[src/rtl/tomasulo_pkg.sv]
`default_nettype none
// ============================================================================
// Module  : tomasulo_pkg
// Purpose : Opcode encodings, instruction classes and the decoded-entry type.
// Revision: 1.0
// ============================================================================
package tomasulo_pkg;

    localparam int REG_W = 5;
    localparam int OFF_W = 12;

    localparam logic [6:0] OP_ADD  = 7'b0110011;
    localparam logic [6:0] OP_MUL  = 7'b1100011;
    localparam logic [6:0] OP_LOAD = 7'b0000011;

    typedef enum logic [1:0] {
        CLS_ADD  = 2'd0,
        CLS_MUL  = 2'd1,
        CLS_LOAD = 2'd2
    } instr_class_t;

    typedef struct packed {
        logic [6:0]       opcode;
        logic [6:0]       fun7;
        logic [2:0]       fun3;
        logic [REG_W-1:0] rs1;
        logic [REG_W-1:0] rs2;
        logic [REG_W-1:0] rd;
        logic [OFF_W-1:0] lw_offset;
        instr_class_t     cls;
    } dec_entry_t;

endpackage
`default_nettype wire

[src/rtl/instr_field_decode.sv]
`default_nettype none
// ============================================================================
// Module  : instr_field_decode
// Purpose : Combinational split of an RV32 word into dispatch fields + class.
// Revision: 1.0
// ============================================================================
module instr_field_decode
    import tomasulo_pkg::*;
(
    input  logic [31:0] instr,
    output dec_entry_t  entry,
    output logic        illegal
);

    always_comb begin
        entry.opcode    = instr[6:0];
        entry.rd        = instr[11:7];
        entry.fun3      = instr[14:12];
        entry.rs1       = instr[19:15];
        entry.rs2       = instr[24:20];
        entry.fun7      = instr[31:25];
        entry.lw_offset = '0;
        entry.cls       = CLS_ADD;
        illegal         = 1'b0;
        case (instr[6:0])
            OP_ADD:  entry.cls = CLS_ADD;
            OP_MUL:  entry.cls = CLS_MUL;
            OP_LOAD: begin
                // Loads reuse the rs2/fun7 bit positions as the immediate.
                entry.cls       = CLS_LOAD;
                entry.lw_offset = instr[31:20];
                entry.rs2       = '0;
                entry.fun7      = '0;
            end
            default: illegal = 1'b1;
        endcase
    end

endmodule
`default_nettype wire

[src/rtl/decode_queue.sv]
`default_nettype none
// ============================================================================
// Module  : decode_queue
// Purpose : Decodes fetched words and buffers them in an in-order show-ahead FIFO.
// Revision: 1.0
// ============================================================================
module decode_queue
    import tomasulo_pkg::*;
#(
    parameter int DEPTH = 8,
    parameter int PC_W  = 32
) (
    input  logic                     clk1,
    input  logic                     rst,
    input  logic                     flush,
    input  logic                     fetch_valid,
    input  logic [31:0]              fetch_instr,
    input  logic [PC_W-1:0]          fetch_pc,
    output logic                     fetch_ready,
    output logic                     dq_valid,
    output logic [6:0]               dq_opcode,
    output logic [6:0]               dq_fun7,
    output logic [2:0]               dq_fun3,
    output logic [REG_W-1:0]         dq_rs1,
    output logic [REG_W-1:0]         dq_rs2,
    output logic [REG_W-1:0]         dq_rd,
    output logic [OFF_W-1:0]         dq_lw_offset,
    output logic [1:0]               dq_class,
    output logic [PC_W-1:0]          dq_pc,
    input  logic                     dis_accept,
    output logic [$clog2(DEPTH):0]   dq_count,
    output logic [7:0]               illegal_cnt
);

    localparam int                 c_ptr_w = $clog2(DEPTH);
    localparam logic [c_ptr_w:0]   c_depth = (c_ptr_w+1)'(DEPTH);

    dec_entry_t          r_mem_entry [DEPTH];
    logic [PC_W-1:0]     r_mem_pc    [DEPTH];
    logic [c_ptr_w-1:0]  r_head;
    logic [c_ptr_w-1:0]  r_tail;
    logic [c_ptr_w:0]    r_count;
    logic [7:0]          r_illegal_cnt;

    dec_entry_t          w_dec;
    logic                w_illegal;
    logic                w_take;
    logic                w_enq;
    logic                w_deq;
    dec_entry_t          w_head;
    logic [PC_W-1:0]     w_head_pc;

    instr_field_decode u_decode (
        .instr   (fetch_instr),
        .entry   (w_dec),
        .illegal (w_illegal)
    );

    assign fetch_ready = (r_count < c_depth);
    assign dq_valid    = (r_count != '0);
    assign w_take      = fetch_valid && fetch_ready && !flush;
    assign w_enq       = w_take && !w_illegal;
    assign w_deq       = dq_valid && dis_accept && !flush;

    always_ff @(posedge clk1) begin
        if (rst) begin
            r_head        <= '0;
            r_tail        <= '0;
            r_count       <= '0;
            r_illegal_cnt <= '0;
        end else if (flush) begin
            r_head  <= '0;
            r_tail  <= '0;
            r_count <= '0;
        end else begin
            if (w_enq) r_tail <= r_tail + c_ptr_w'(1);
            if (w_deq) r_head <= r_head + c_ptr_w'(1);
            case ({w_enq, w_deq})
                2'b10:   r_count <= r_count + (c_ptr_w+1)'(1);
                2'b01:   r_count <= r_count - (c_ptr_w+1)'(1);
                default: r_count <= r_count;
            endcase
            if (w_take && w_illegal && (r_illegal_cnt != 8'hFF))
                r_illegal_cnt <= r_illegal_cnt + 8'd1;
        end
    end

    // Storage needs no reset: occupancy alone decides what is visible.
    always_ff @(posedge clk1) begin
        if (w_enq && !rst) begin
            r_mem_entry[r_tail] <= w_dec;
            r_mem_pc[r_tail]    <= fetch_pc;
        end
    end

    assign w_head    = dq_valid ? r_mem_entry[r_head] : '0;
    assign w_head_pc = dq_valid ? r_mem_pc[r_head]    : '0;

    assign dq_opcode    = w_head.opcode;
    assign dq_fun7      = w_head.fun7;
    assign dq_fun3      = w_head.fun3;
    assign dq_rs1       = w_head.rs1;
    assign dq_rs2       = w_head.rs2;
    assign dq_rd        = w_head.rd;
    assign dq_lw_offset = w_head.lw_offset;
    assign dq_class     = w_head.cls;
    assign dq_pc        = w_head_pc;
    assign dq_count     = r_count;
    assign illegal_cnt  = r_illegal_cnt;

endmodule
`default_nettype wire

[config.mk]
export PLATFORM = ihp-sg13g2
export DESIGN_NAME = decode_queue
export DESIGN_NICKNAME = d
export VERILOG_FILES = /design/src/rtl/tomasulo_pkg.sv /design/src/rtl/instr_field_decode.sv /design/src/rtl/decode_queue.sv
export SDC_FILE = /design/constraint.sdc
export NUM_CORES = 1
export LEC_CHECK = 0
export BUFFER_PORTS_ARGS = -buffer_cell sg13g2_buf_2
export CORE_MARGIN = 30
export CORE_UTILIZATION = 25
export DETAILED_ROUTE_END_ITERATION = 12
export SETUP_SLACK_MARGIN = 0.05
export SLEW_MARGIN = 20
export SYNTH_ARGS = -nofsm -noshare
export SYNTH_HDL_FRONTEND = slang
export SYNTH_SLANG_ARGS = --single-unit
[constraint.sdc]
create_clock -name clk1 -period 2.8 [get_ports clk1]
set_input_delay 0.56 -clock clk1 [delete_from_list [all_inputs] [get_ports clk1]]
set_output_delay 0.56 -clock clk1 [all_outputs]
set_load 0.05 [all_outputs]
==> summary.txt, run 1 <==
number of distinct library cells after synthesis: 37
hold_buf cts: 0
fin worst setup slack: 0.276 ns
endpoint type of the worst setup path: primary output
Iteration-0 DRC Markers: 580
overall die height: 527 µm
clock latency of the later-clocked register in the worst-skew pair: 0.35 ns
Inserted Clock Buffers: 98
final-stage net count: 3267
DR WL/cell: 33.9 µm
cell taking the most area after synthesis: sg13g2_dfrbpq_1
first-pass GRT wire length: 161 mm
cell area after technology mapping: 54600 µm²
destination of the worst register-to-register timing path: r_mem_pc[3][14]$_DFFE_PP_
Inserted Diodes: 0
arrival time of the worst setup path: 1.96 ns
number of cells on the worst hold path: 1
maximum count of clock buffers along a single path: 3
area growth from synthesis to layout: 19.3%
pins over their fanout limit: 1
vias in the first global route: 20485
relative slew slack: 77.6%
TritonCTS clock tree: done
worst-case setup slack after placement: 0.314 ns
top area cells in the synthesized netlist: sg13g2_dfrbpq_1 58%, sg13g2_mux2_1 12%, sg13g2_mux4_1 11%
via-per-instance ratio: 5.75
HPWL after detailed placement: 82.9 mm
worst ir drop on vdd: 6.42 mV
start of the worst register-to-register path: dq_count[3]$_SDFFE_PP0P_
Chip Width: 527 µm
highest-count cells in the layout ignoring fill and taps: 645 x sg13g2_dfrbpq_1, 645 x sg13g2_tiehi, 376 x sg13g2_mux2_1
Max FO, Critical Path: 8
fraction of layout instances using a drive strength above 1: 10.5%
Final Setup Violations: 0
startpoint of the worst hold path: r_mem_entry[3][41]$_DFFE_PP_
Core Area: 217000 µm²
number of nets with antenna violations after detailed routing: 0
data required time of the worst path: 2.24 ns
area taken by flip-flops and latches: 31600 µm²
classification of the worst-slack hold path: flip-flop to flip-flop
pin slew with the least headroom to its limit: 0.562 ns
multi-input gate area in the final layout: 19900 µm²
clock tree sinks: 645
per-instance average area after synthesis: 24.0 µm²
final worst path period need: 2.52 ns
RSZ-0062 raised after global routing: false
Initial DRT Pass Iterations: 4
part of the cycle the worst path needs: 90.1%
die footprint: 278000 µm²
register bit count reported by yosys: 645
violated checks: max-fanout violations
Synth top area share: 57.9%
Cell Rows: 123
total leakage power: 9890 nW
total power per unit cell area: 334 nW/µm²
Final Max Slew Viols: 0
DRC violations left: 0
sequential-to-total area share from yosys stat: 57.9%
Crit Path Category: flip-flop to primary output
main flop type after synthesis: sg13g2_dfrbpq_1
status: finished, violations left
global-route total usage across every layer: 5.00%
num ports: 161
number of antenna violations at the first check in global routing: 0
postcts setup bufs: 0
Routed Wire Length: 109 mm
Clk pin slew, worst setup/hold paths: 0.02 ns
total vias in the final route: 18485
FMAX: 396 MHz
final-report hold violation count: 0
global placer's final weighted congestion: 0.502
buffer type at the clock tree root: sg13g2_buf_16
Register-to-Register Path Depth: 6
Total Negative Setup Slacks: 0 ns
hold endpoint: r_mem_entry[3][41]$_DFFE_PP_
R2R setup slack: 0.86 ns
worst-case clock skew: 0.0176 ns
fill cell total of the finished layout: 13884
IO buf count: 160
initial core utilization: 25.2%
Mapped Cells: 2274
Max Cap Violations: 0
CTS H-tree depth: 4
Setup crit start kind: flip-flop
number of well-tap cells placed: 0
yosys warns: 1
total congestion overflow after global routing: 0
largest net degree at the start of global routing: 17
==> where the power goes <==
| group | switching [mW] | internal [mW] |
|---|---|---|
| sequential | 0.0221 | 12.6 |
| combinational | 0.236 | 0.115 |
| clock | 2.92 | 5.88 |
| total | 3.18 | 18.6 |
==> logic make-up after synthesis <==
group	count (synthesis)	synth area share, %
xor+xnor	9	0.239
compound gates	315	5.32
flops	645	57.9
other cells	1	0.0133
simple gates	505	7.46
mux	532	23.4
buf+inv	267	5.74
==> registers in the layout (all words and copies together), names as in the netlist, named ones only <==
name / cells
r_mem_pc: 256
r_mem_entry: 368
dq_count: 4
illegal_cnt: 8
r_head: 3
r_tail: 3
==> layer usage <==
layer	up-vias	global-route usage [%]	routed length [µm]	part of all wire, %
Metal5	-	0	7	0.0064
Metal4	2	0	498	0.46
Metal3	104	9.04	53500	49
Metal2	8492	11.1	55000	50
Metal1	9887	-	-	-
==> how the worst max path moves through the flow <==
stage	endpoint	slack [ns]	from
floorplan	dq_fun7[4]	0.99	flip-flop
global placement	r_mem_pc[3][18]$_DFFE_PP_	0.37	fetch_instr[5]
detailed placement	r_mem_pc[3][14]$_DFFE_PP_	0.31	fetch_instr[5]
CTS	dq_pc[9]	0.13	flip-flop
global route	dq_rs2[3]	0.09	flip-flop
finish	dq_rs2[1]	0.28	flip-flop
==> metrics by stage <==
stage	util, %	power [mW]	area (µm²)	hold slack (ns)	instances
after floorplan	-	13.0	59300	0.254	2918
after global placement	27.6	13.0	60000	0.263	3098
after detailed placement	27.6	13.0	60000	0.265	3098
after CTS	30.0	21.8	65100	0.273	3212
after global routing	30.0	22.2	65100	0.281	3212
final	30.0	21.8	65100	0.271	3212
==> area by class of cell <==
| class | instances | share of cell area [%] |
|---|---|---|
| multi-input combinational | 1361 | 30.5 |
| clock buffer | 114 | 7.91 |
| inverter | 7 | 0.0585 |
| timing repair buffer | 440 | 5.81 |
| sequential | 645 | 48.5 |
| tie | 645 | 7.19 |
==> what timing repair did <==
action                     in CTS  in global routing
cloned                          0                  0
setup endpoints to repair       1                  2
resized for setup               1                  1
==> synthesized netlist by cell type (5+ instances only) <==
| library cell | count |
|---|---|
| sg13g2_mux2_1 | 376 |
| sg13g2_nor2_1 | 15 |
| sg13g2_a21oi_1 | 86 |
| sg13g2_xor2_1 | 5 |
| sg13g2_nand2b_1 | 95 |
| sg13g2_nand2_1 | 322 |
| sg13g2_mux4_1 | 156 |
| sg13g2_buf_8 | 35 |
| sg13g2_buf_2 | 68 |
| sg13g2_nand3_1 | 14 |
| sg13g2_nand4_1 | 14 |
| sg13g2_buf_1 | 103 |
| sg13g2_buf_4 | 50 |
| sg13g2_a21o_1 | 10 |
| sg13g2_dfrbpq_1 | 645 |
| sg13g2_nor2b_1 | 5 |
| sg13g2_o21ai_1 | 217 |
| sg13g2_and2_1 | 19 |
| sg13g2_inv_1 | 7 |
==> worst max-delay path, stage by stage (launching register included) <==
cell and delay [ns]:
sg13g2_dfrbpq_1 0.34, sg13g2_buf_2 0.27, sg13g2_buf_1 0.39, sg13g2_mux4_1 0.33, sg13g2_nand2b_1 0.05, sg13g2_a21oi_1 0.08
sg13g2_buf_2 0.16
Note: power is estimated with default switching activity, not from simulation.
==> inputs of run 2 (changes only) <==
GPL_TIMING_DRIVEN = 0   (was default)
RECOVER_POWER = 50   (was default)
==> run 2 against run 1 <==
The run still ends with max-fanout violations unresolved. Via count rose by 3.9%. Fmax fell by 5.8%. Sequential cell count did not move. Total power barely moved. First-iteration DRC count rose by 18%. Utilization rose by 0.40 points. Sequential share of layout area fell by 0.64 points. Global-route usage rose by 0.83 points. Largest cell class unchanged. Clock skew fell by 0.0020 ns. Cell count rose by 2.8%.
==> summary.txt, run 2 (synthesis gave the netlist of run 1 again) <==
status: finished, violations left
violated checks: max-fanout violations
R2R setup slack: 0.24 ns (-0.62 ns)
endpoint type of the worst setup path: flip-flop
startpoint of the worst hold path: r_mem_entry[6][41]$_DFFE_PP_
final core area utilization: 30.4% (+0.40 points)
FMAX: 373 MHz (-5.8%)
DRC violations left: 0 (unchanged)
Inserted Clock Buffers: 98 (unchanged)
num ports: 161 (unchanged)
Final Max Slew Viols: 0 (unchanged)
Cell Rows: 123 (unchanged)
relative slew slack: 78.0% (+0.40 points)
relative contribution of sequential cells to total power: 57.9% (about the same)
hold endpoint: r_mem_entry[6][41]$_DFFE_PP_
start of the worst register-to-register path: dq_count[3]$_SDFFE_PP0P_
global placer's final weighted congestion: 0.496 (-1.2%)
final worst path period need: 2.68 ns (+0.157 ns)
Max FO, Critical Path: 8 (unchanged)
total length of routed Metal4 wires: 1.52 mm (+200%)
maximum count of clock buffers along a single path: 3 (unchanged)
TritonCTS clock tree: done
total leakage power: 9850 nW (-0.47%)
total congestion overflow after global routing: 0 (unchanged)
initial core utilization: 25.2% (unchanged)
WL Metal2: 62.5 mm (+14%)
P_int: 18.6 mW (about the same)
power consumption: 21.8 mW (about the same)
total power per unit cell area: 330 nW/µm² (-1.3%)
pins over their fanout limit: 1 (unchanged)
number of well-tap cells placed: 0 (unchanged)
HPWL after detailed placement: 99.9 mm (+21%)
highest routing layer actually used: Metal5
proportion of power drawn by combinational gates: 1.6% (about the same)
total vias in the final route: 19208 (+3.9%)
part of the cycle the worst path needs: 95.7% (+5.6 points)
Initial DRT Pass Iterations: 5 (+1)
worst-case clock skew: 0.0156 ns (-0.00204 ns)
arrival time of the worst setup path: 2.90 ns (+0.94 ns)
top register by number of flip-flops: r_mem_entry
Max Cap Violations: 0 (unchanged)
first-pass GRT wire length: 182 mm (+13%)
classification of the worst-slack hold path: flip-flop to flip-flop
overall die height: 527 µm (unchanged)
DR WL/cell: 38.8 µm (+14%)
destination of the worst register-to-register timing path: r_mem_entry[3][30]$_DFFE_PP_
fraction of layout instances using a drive strength above 1: 10.4% (-0.11 points)
Crit Path Category: input pin to flip-flop
Final Setup Violations: 0 (unchanged)
die footprint: 278000 µm² (unchanged)
via-per-instance ratio: 5.82 (+1.1%)
Chip Width: 527 µm (unchanged)
switching power share of the total: 14.6% (about the same)
Metal3 layer wire length in the routed design: 64.0 mm (+20%)
number of nets with antenna violations after detailed routing: 0 (unchanged)
worst ir drop on vdd: 7.71 mV (+20%)
final-stage net count: 3357 (+2.8%)
final standard cell area without fillers: 66000 µm² (+1.3%)
number of cells on the worst hold path: 1 (unchanged)
final-report hold violation count: 0 (unchanged)
data required time of the worst path: 3.02 ns (+0.78 ns)
pin slew with the least headroom to its limit: 0.552 ns (-0.0101 ns)
Clk pin slew, worst setup/hold paths: 0.03 ns (about the same)
vias in the first global route: 21085 (+2.9%)
fraction of power consumed by the clock network: 40.5% (about the same)
post-detailed-placement cell area: 61400 µm² (+2.4%)
area growth from synthesis to layout: 20.8%
Worst Hold Margin: 0.271 ns (-0.000233 ns)
clock latency of the later-clocked register in the worst-skew pair: 0.35 ns (about the same)
largest net degree at the start of global routing: 17 (unchanged)
max FFs per register: 368 (unchanged)
Inserted Diodes: 0 (unchanged)
CTS H-tree depth: 4 (unchanged)
Core Area: 217000 µm² (unchanged)
buffer type at the clock tree root: sg13g2_buf_16
highest-count cells in the layout ignoring fill and taps: 645 x sg13g2_dfrbpq_1, 645 x sg13g2_tiehi, 376 x sg13g2_mux2_1
Routed Wire Length: 128 mm (+18%)
number of antenna violations at the first check in global routing: 8 (+8)
Setup crit start kind: input pin
IO buf count: 111 (-31%)
Iteration-0 DRC Markers: 683 (+18%)
Register-to-Register Path Depth: 11 (+5)
switching component of the power: 3.18 mW (about the same)
RSZ-0062 raised after global routing: true
clock tree sinks: 645 (unchanged)
global-route total usage across every layer: 5.84% (+0.83 points)
beginning of the critical path: fetch_instr[6]
-- run 2: how the worst max path moves through the flow --
stage                                   endpoint  slack (ns)  cells past startpoint
finish              r_mem_entry[6][15]$_DFFE_PP_        0.12                     14
global route                           dq_pc[29]        0.04                      9
CTS                                    dq_pc[29]        0.04                     10
detailed placement                     dq_pc[29]       -0.30                     10
global placement                     dq_class[1]        0.22                      7
floorplan                             dq_fun7[4]        0.99                      6
-- run 2: power by group through the flow --
| stage | logic [mW] | clock network (mW) | registers (mW) |
|---|---|---|---|
| final | 0.358 | 8.81 | 12.6 |
| after CTS | 0.344 | 8.86 | 12.6 |
| after floorplan | 0.271 | 0 | 12.7 |
| after global placement | 0.332 | 0 | 12.7 |
| after detailed placement | 0.342 | 0 | 12.7 |
| after global routing | 0.401 | 9.20 | 12.6 |
-- run 2: cell type report --
class	count	area, µm²
timing repair buffer	270	2290
fill	13837	151000
sequential	645	31600
multi-input combinational	1361	19900
tie	645	4680
clock buffer	114	5150
inverter	7	38.1
buffer	260	2370
-- run 2: layer usage --
metal   global-route usage (%)  vias up
Metal3                    10.8      192
Metal5                       0        -
Metal4                  0.0913       10
Metal2                    12.6     8932
Metal1                       -    10074
-- run 2: worst max-delay path, stage by stage --
cell            delay [ns]
sg13g2_buf_1          0.06
sg13g2_buf_2          0.13
sg13g2_buf_1          0.27
sg13g2_o21ai_1        0.15
sg13g2_buf_8          0.12
sg13g2_buf_8          0.07
sg13g2_buf_1          0.16
sg13g2_nand4_1        0.10
sg13g2_buf_4          0.18
sg13g2_buf_16         0.10
sg13g2_buf_1          0.28
sg13g2_buf_8          0.17
sg13g2_buf_1          0.29
sg13g2_mux2_1         0.24
-- run 2: per-stage QoR --
stage	setup slack (ns)	setup TNS, ns	std cells
3_3_place_gp	0.218	0	3029
6_report	0.119	0	3302
4_1_cts	0.0404	0	3300
3_5_place_dp	-0.302	-8.46	3186
5_1_grt	0.0406	0	3302
2_1_floorplan	0.988	0	2918
-- run 2: repair_timing --
action,in CTS,in global routing
setup buffers,0,2
resized for setup,42,14
pin swaps,0,0
hold buffers,0,0
endpoints found under the setup margin,76,47
gates cloned,0,0
endpoints found under the hold margin,0,0
==> inputs of run 3 (changes only) <==
RECOVER_POWER = default   (was 50)
==> run 3 against run 2 <==
The run still ends with max-fanout violations unresolved. Die area is the same. Worst hold slack is essentially flat. Non-clock buffer count unchanged. Fmax up 0.30%. First-iteration DRC count increased by 4.8%. Largest cell class unchanged. Wire length barely moved. Highest routed layer unchanged.
==> summary.txt, run 3 (synthesis gave the netlist of run 1 again) <==
slowest cell delay on critical path: 0.28 ns (about the same)
IO buf count: 111 (unchanged)
fraction of power consumed by the clock network: 40.5% (about the same)
number of antenna violations at the first check in global routing: 8 (unchanged)
worst path buffer plus inverter count: 11 (unchanged)
Layout Cells excl Fill: 3302 (unchanged)
pin slew with the least headroom to its limit: 0.543 ns (-0.00847 ns)
Final Setup Violations: 0 (unchanged)
overall die height: 527 µm (unchanged)
buffer type at the clock tree root: sg13g2_buf_16
DR WL/cell: 38.8 µm (about the same)
Top delay family on crit path: buffers and inverters
fraction of layout instances using a drive strength above 1: 13.0% (+2.5 points)
arrival time of the worst setup path: 2.89 ns (about the same)
worst ir drop on vdd: 7.78 mV (+1.0%)
relative contribution of sequential cells to total power: 57.9% (about the same)
status: finished, violations left
relative slew slack: 78.3% (+0.34 points)
classification of the worst-slack hold path: flip-flop to flip-flop
Clk pin slew, worst setup/hold paths: 0.03 ns (about the same)
worst-case setup slack after placement: -0.302 ns (unchanged)
Cell Rows: 123 (unchanged)
num ports: 161 (unchanged)
grt peak-use layer: Metal2
final-report hold violation count: 0 (unchanged)
total vias in the final route: 19244 (+0.19%)
Inserted Diodes: 0 (unchanged)
worst-case clock skew: 0.0165 ns (+0.000959 ns)
clock latency of the later-clocked register in the worst-skew pair: 0.35 ns (about the same)
Register-to-Register Path Depth: 11 (unchanged)
CTS H-tree depth: 4 (unchanged)
proportion of power drawn by combinational gates: 1.7% (about the same)
max FFs per register: 368 (unchanged)
switching component of the power: 3.18 mW (about the same)
Iteration-0 DRC Markers: 716 (+4.8%)
number of well-tap cells placed: 0 (unchanged)
part of the cycle the worst path needs: 95.5% (-0.28 points)
DRC violations left: 0 (unchanged)
first-pass GRT wire length: 182 mm (unchanged)
P_int: 18.6 mW (about the same)
maximum count of clock buffers along a single path: 3 (unchanged)
highest-count cells in the layout ignoring fill and taps: 645 x sg13g2_dfrbpq_1, 645 x sg13g2_tiehi, 376 x sg13g2_mux2_1
Metal2 usage: 12.6% (unchanged)
Routed Wire Length: 128 mm (about the same)
initial core utilization: 25.2% (unchanged)
vias in the first global route: 21085 (unchanged)
RSZ-0062 raised after global routing: true
global placer's final weighted congestion: 0.496 (unchanged)
die footprint: 278000 µm² (unchanged)
fill cell total of the finished layout: 13748 (-0.64%)
Max FO, Critical Path: 8 (unchanged)
data required time of the worst path: 3.02 ns (about the same)
Crit Path Category: input pin to flip-flop
HPWL after detailed placement: 99.9 mm (unchanged)
Critical Path Slowest Stage Cell: sg13g2_buf_1
top register by number of flip-flops: r_mem_entry
Inserted Clock Buffers: 98 (unchanged)
Core Area: 217000 µm² (unchanged)
Initial DRT Pass Iterations: 4 (-1)
Metal3 track demand over resource: 10.8% (unchanged)
global-route total usage across every layer: 5.84% (unchanged)
Chip Width: 527 µm (unchanged)
fin worst setup slack: 0.127 ns (+0.00791 ns)
endpoint type of the worst setup path: flip-flop
clock tree sinks: 645 (unchanged)
post-placement cell count: 3186 (unchanged)
total leakage power: 9830 nW (-0.22%)
most repeated library cell on the critical path: sg13g2_buf_1
final worst path period need: 2.67 ns (-0.00791 ns)
number of nets with antenna violations after detailed routing: 0 (unchanged)
Final Max Slew Viols: 0 (unchanged)
power consumption: 21.8 mW (about the same)
area growth from synthesis to layout: 22.3%
violated checks: max-fanout violations
total power per unit cell area: 326 nW/µm² (-1.2%)
TritonCTS clock tree: done
pins over their fanout limit: 1 (unchanged)
Setup crit start kind: input pin
FMAX: 374 MHz (+0.30%)
Metal4 Usage GRT: 0.0913% (unchanged)
sequence of cells on the critical path: buf_2 > buf_2 > buf_1 > o21ai_1 > buf_8 > buf_8 > buf_1 > nand4_1 > buf_4 > buf_16 > buf_1 > buf_8 > buf_1 > mux2_1
logic depth of the worst path, buffers included: 14 (unchanged)
switching power share of the total: 14.6% (about the same)
largest net degree at the start of global routing: 17 (unchanged)
total congestion overflow after global routing: 0 (unchanged)
final-stage net count: 3357 (unchanged)
number of cells on the worst hold path: 1 (unchanged)
Max Cap Violations: 0 (unchanged)
via-per-instance ratio: 5.83 (+0.19%)
==> run 3: changes by cell type in the layout (fill, tap and decap cells not counted), moves of 2 or more <==
cell / previous run / this run
sg13g2_buf_16: 115 / 117
sg13g2_buf_1: 309 / 228
sg13g2_buf_2: 179 / 195
sg13g2_buf_8: 14 / 37
sg13g2_buf_4: 27 / 67
==> run 3: worst reg2reg max path, stage delays in order (launching register included) <==
cell and delay, ns:
sg13g2_dfrbpq_1 0.20, sg13g2_nand2b_2 0.16, sg13g2_nor4_2 0.18, sg13g2_buf_8 0.11, sg13g2_buf_1 0.17, sg13g2_nand4_1 0.16, sg13g2_buf_4 0.18, sg13g2_buf_8 0.11
sg13g2_buf_1 0.21, sg13g2_buf_8 0.15, sg13g2_buf_1 0.26, sg13g2_mux2_1 0.20
==> run 3: path summary, 6_finish.rpt <==
| kind | startpoint | to | slack (ns) |
|---|---|---|---|
| worst max-delay path | fetch_instr[6] | r_mem_entry[6][15]$_DFFE_PP_ | 0.13 |
| worst min-delay path | r_mem_entry[6][41]$_DFFE_PP_ | r_mem_entry[6][41]$_DFFE_PP_ | 0.27 |
| worst min register to register | r_mem_entry[6][41]$_DFFE_PP_ | r_mem_entry[6][41]$_DFFE_PP_ | 0.27 |
| worst max register to register | dq_count[3]$_SDFFE_PP0P_ | r_mem_entry[5][16]$_DFFE_PP_ | 0.57 |
==> run 3: power by group through the flow <==
stage	clock network, mW	logic [mW]	registers [mW]
floorplan	0	0.271	12.7
global placement	0	0.332	12.7
detailed placement	0	0.342	12.7
CTS	8.86	0.344	12.6
global route	9.20	0.403	12.6
finish	8.81	0.360	12.6
==> run 3: through the flow <==
step	area [µm²]	util (%)	TNS (ns)	hold slack (ns)
6_report	66800	30.8	0	0.271
5_1_grt	66800	30.8	0	0.281
4_1_cts	66700	30.7	0	0.273
3_5_place_dp	61400	28.3	-8.46	0.266
3_3_place_gp	60300	27.8	0	0.263
2_1_floorplan	59300	-	0	0.254
==> run 3: cell type report <==
| type | count | area (µm²) | share of cell area [%] |
|---|---|---|---|
| sequential | 645 | 31600 | 47.3 |
| multi-input combinational | 1361 | 19900 | 29.8 |
| clock buffer | 114 | 5150 | 7.71 |
| tie | 645 | 4680 | 7.01 |
| buffer | 260 | 3110 | 4.66 |
| timing repair buffer | 270 | 2310 | 3.46 |
| inverter | 7 | 38.1 | 0.0570 |
==> run 3: repair_timing <==
| action | in CTS | in global routing |
|---|---|---|
| hold buffers | 0 | 0 |
| gates resized for setup | 42 | 14 |
| setup endpoints to repair | 76 | 47 |
| setup buffers | 0 | 2 |
==> run 3: routing by layer <==
| metal | share of wire (%) | wire length [µm] |
|---|---|---|
| Metal5 | 0.055 | 70 |
| Metal3 | 50 | 64000 |
| Metal4 | 1.2 | 1560 |
| Metal2 | 49 | 62400 |
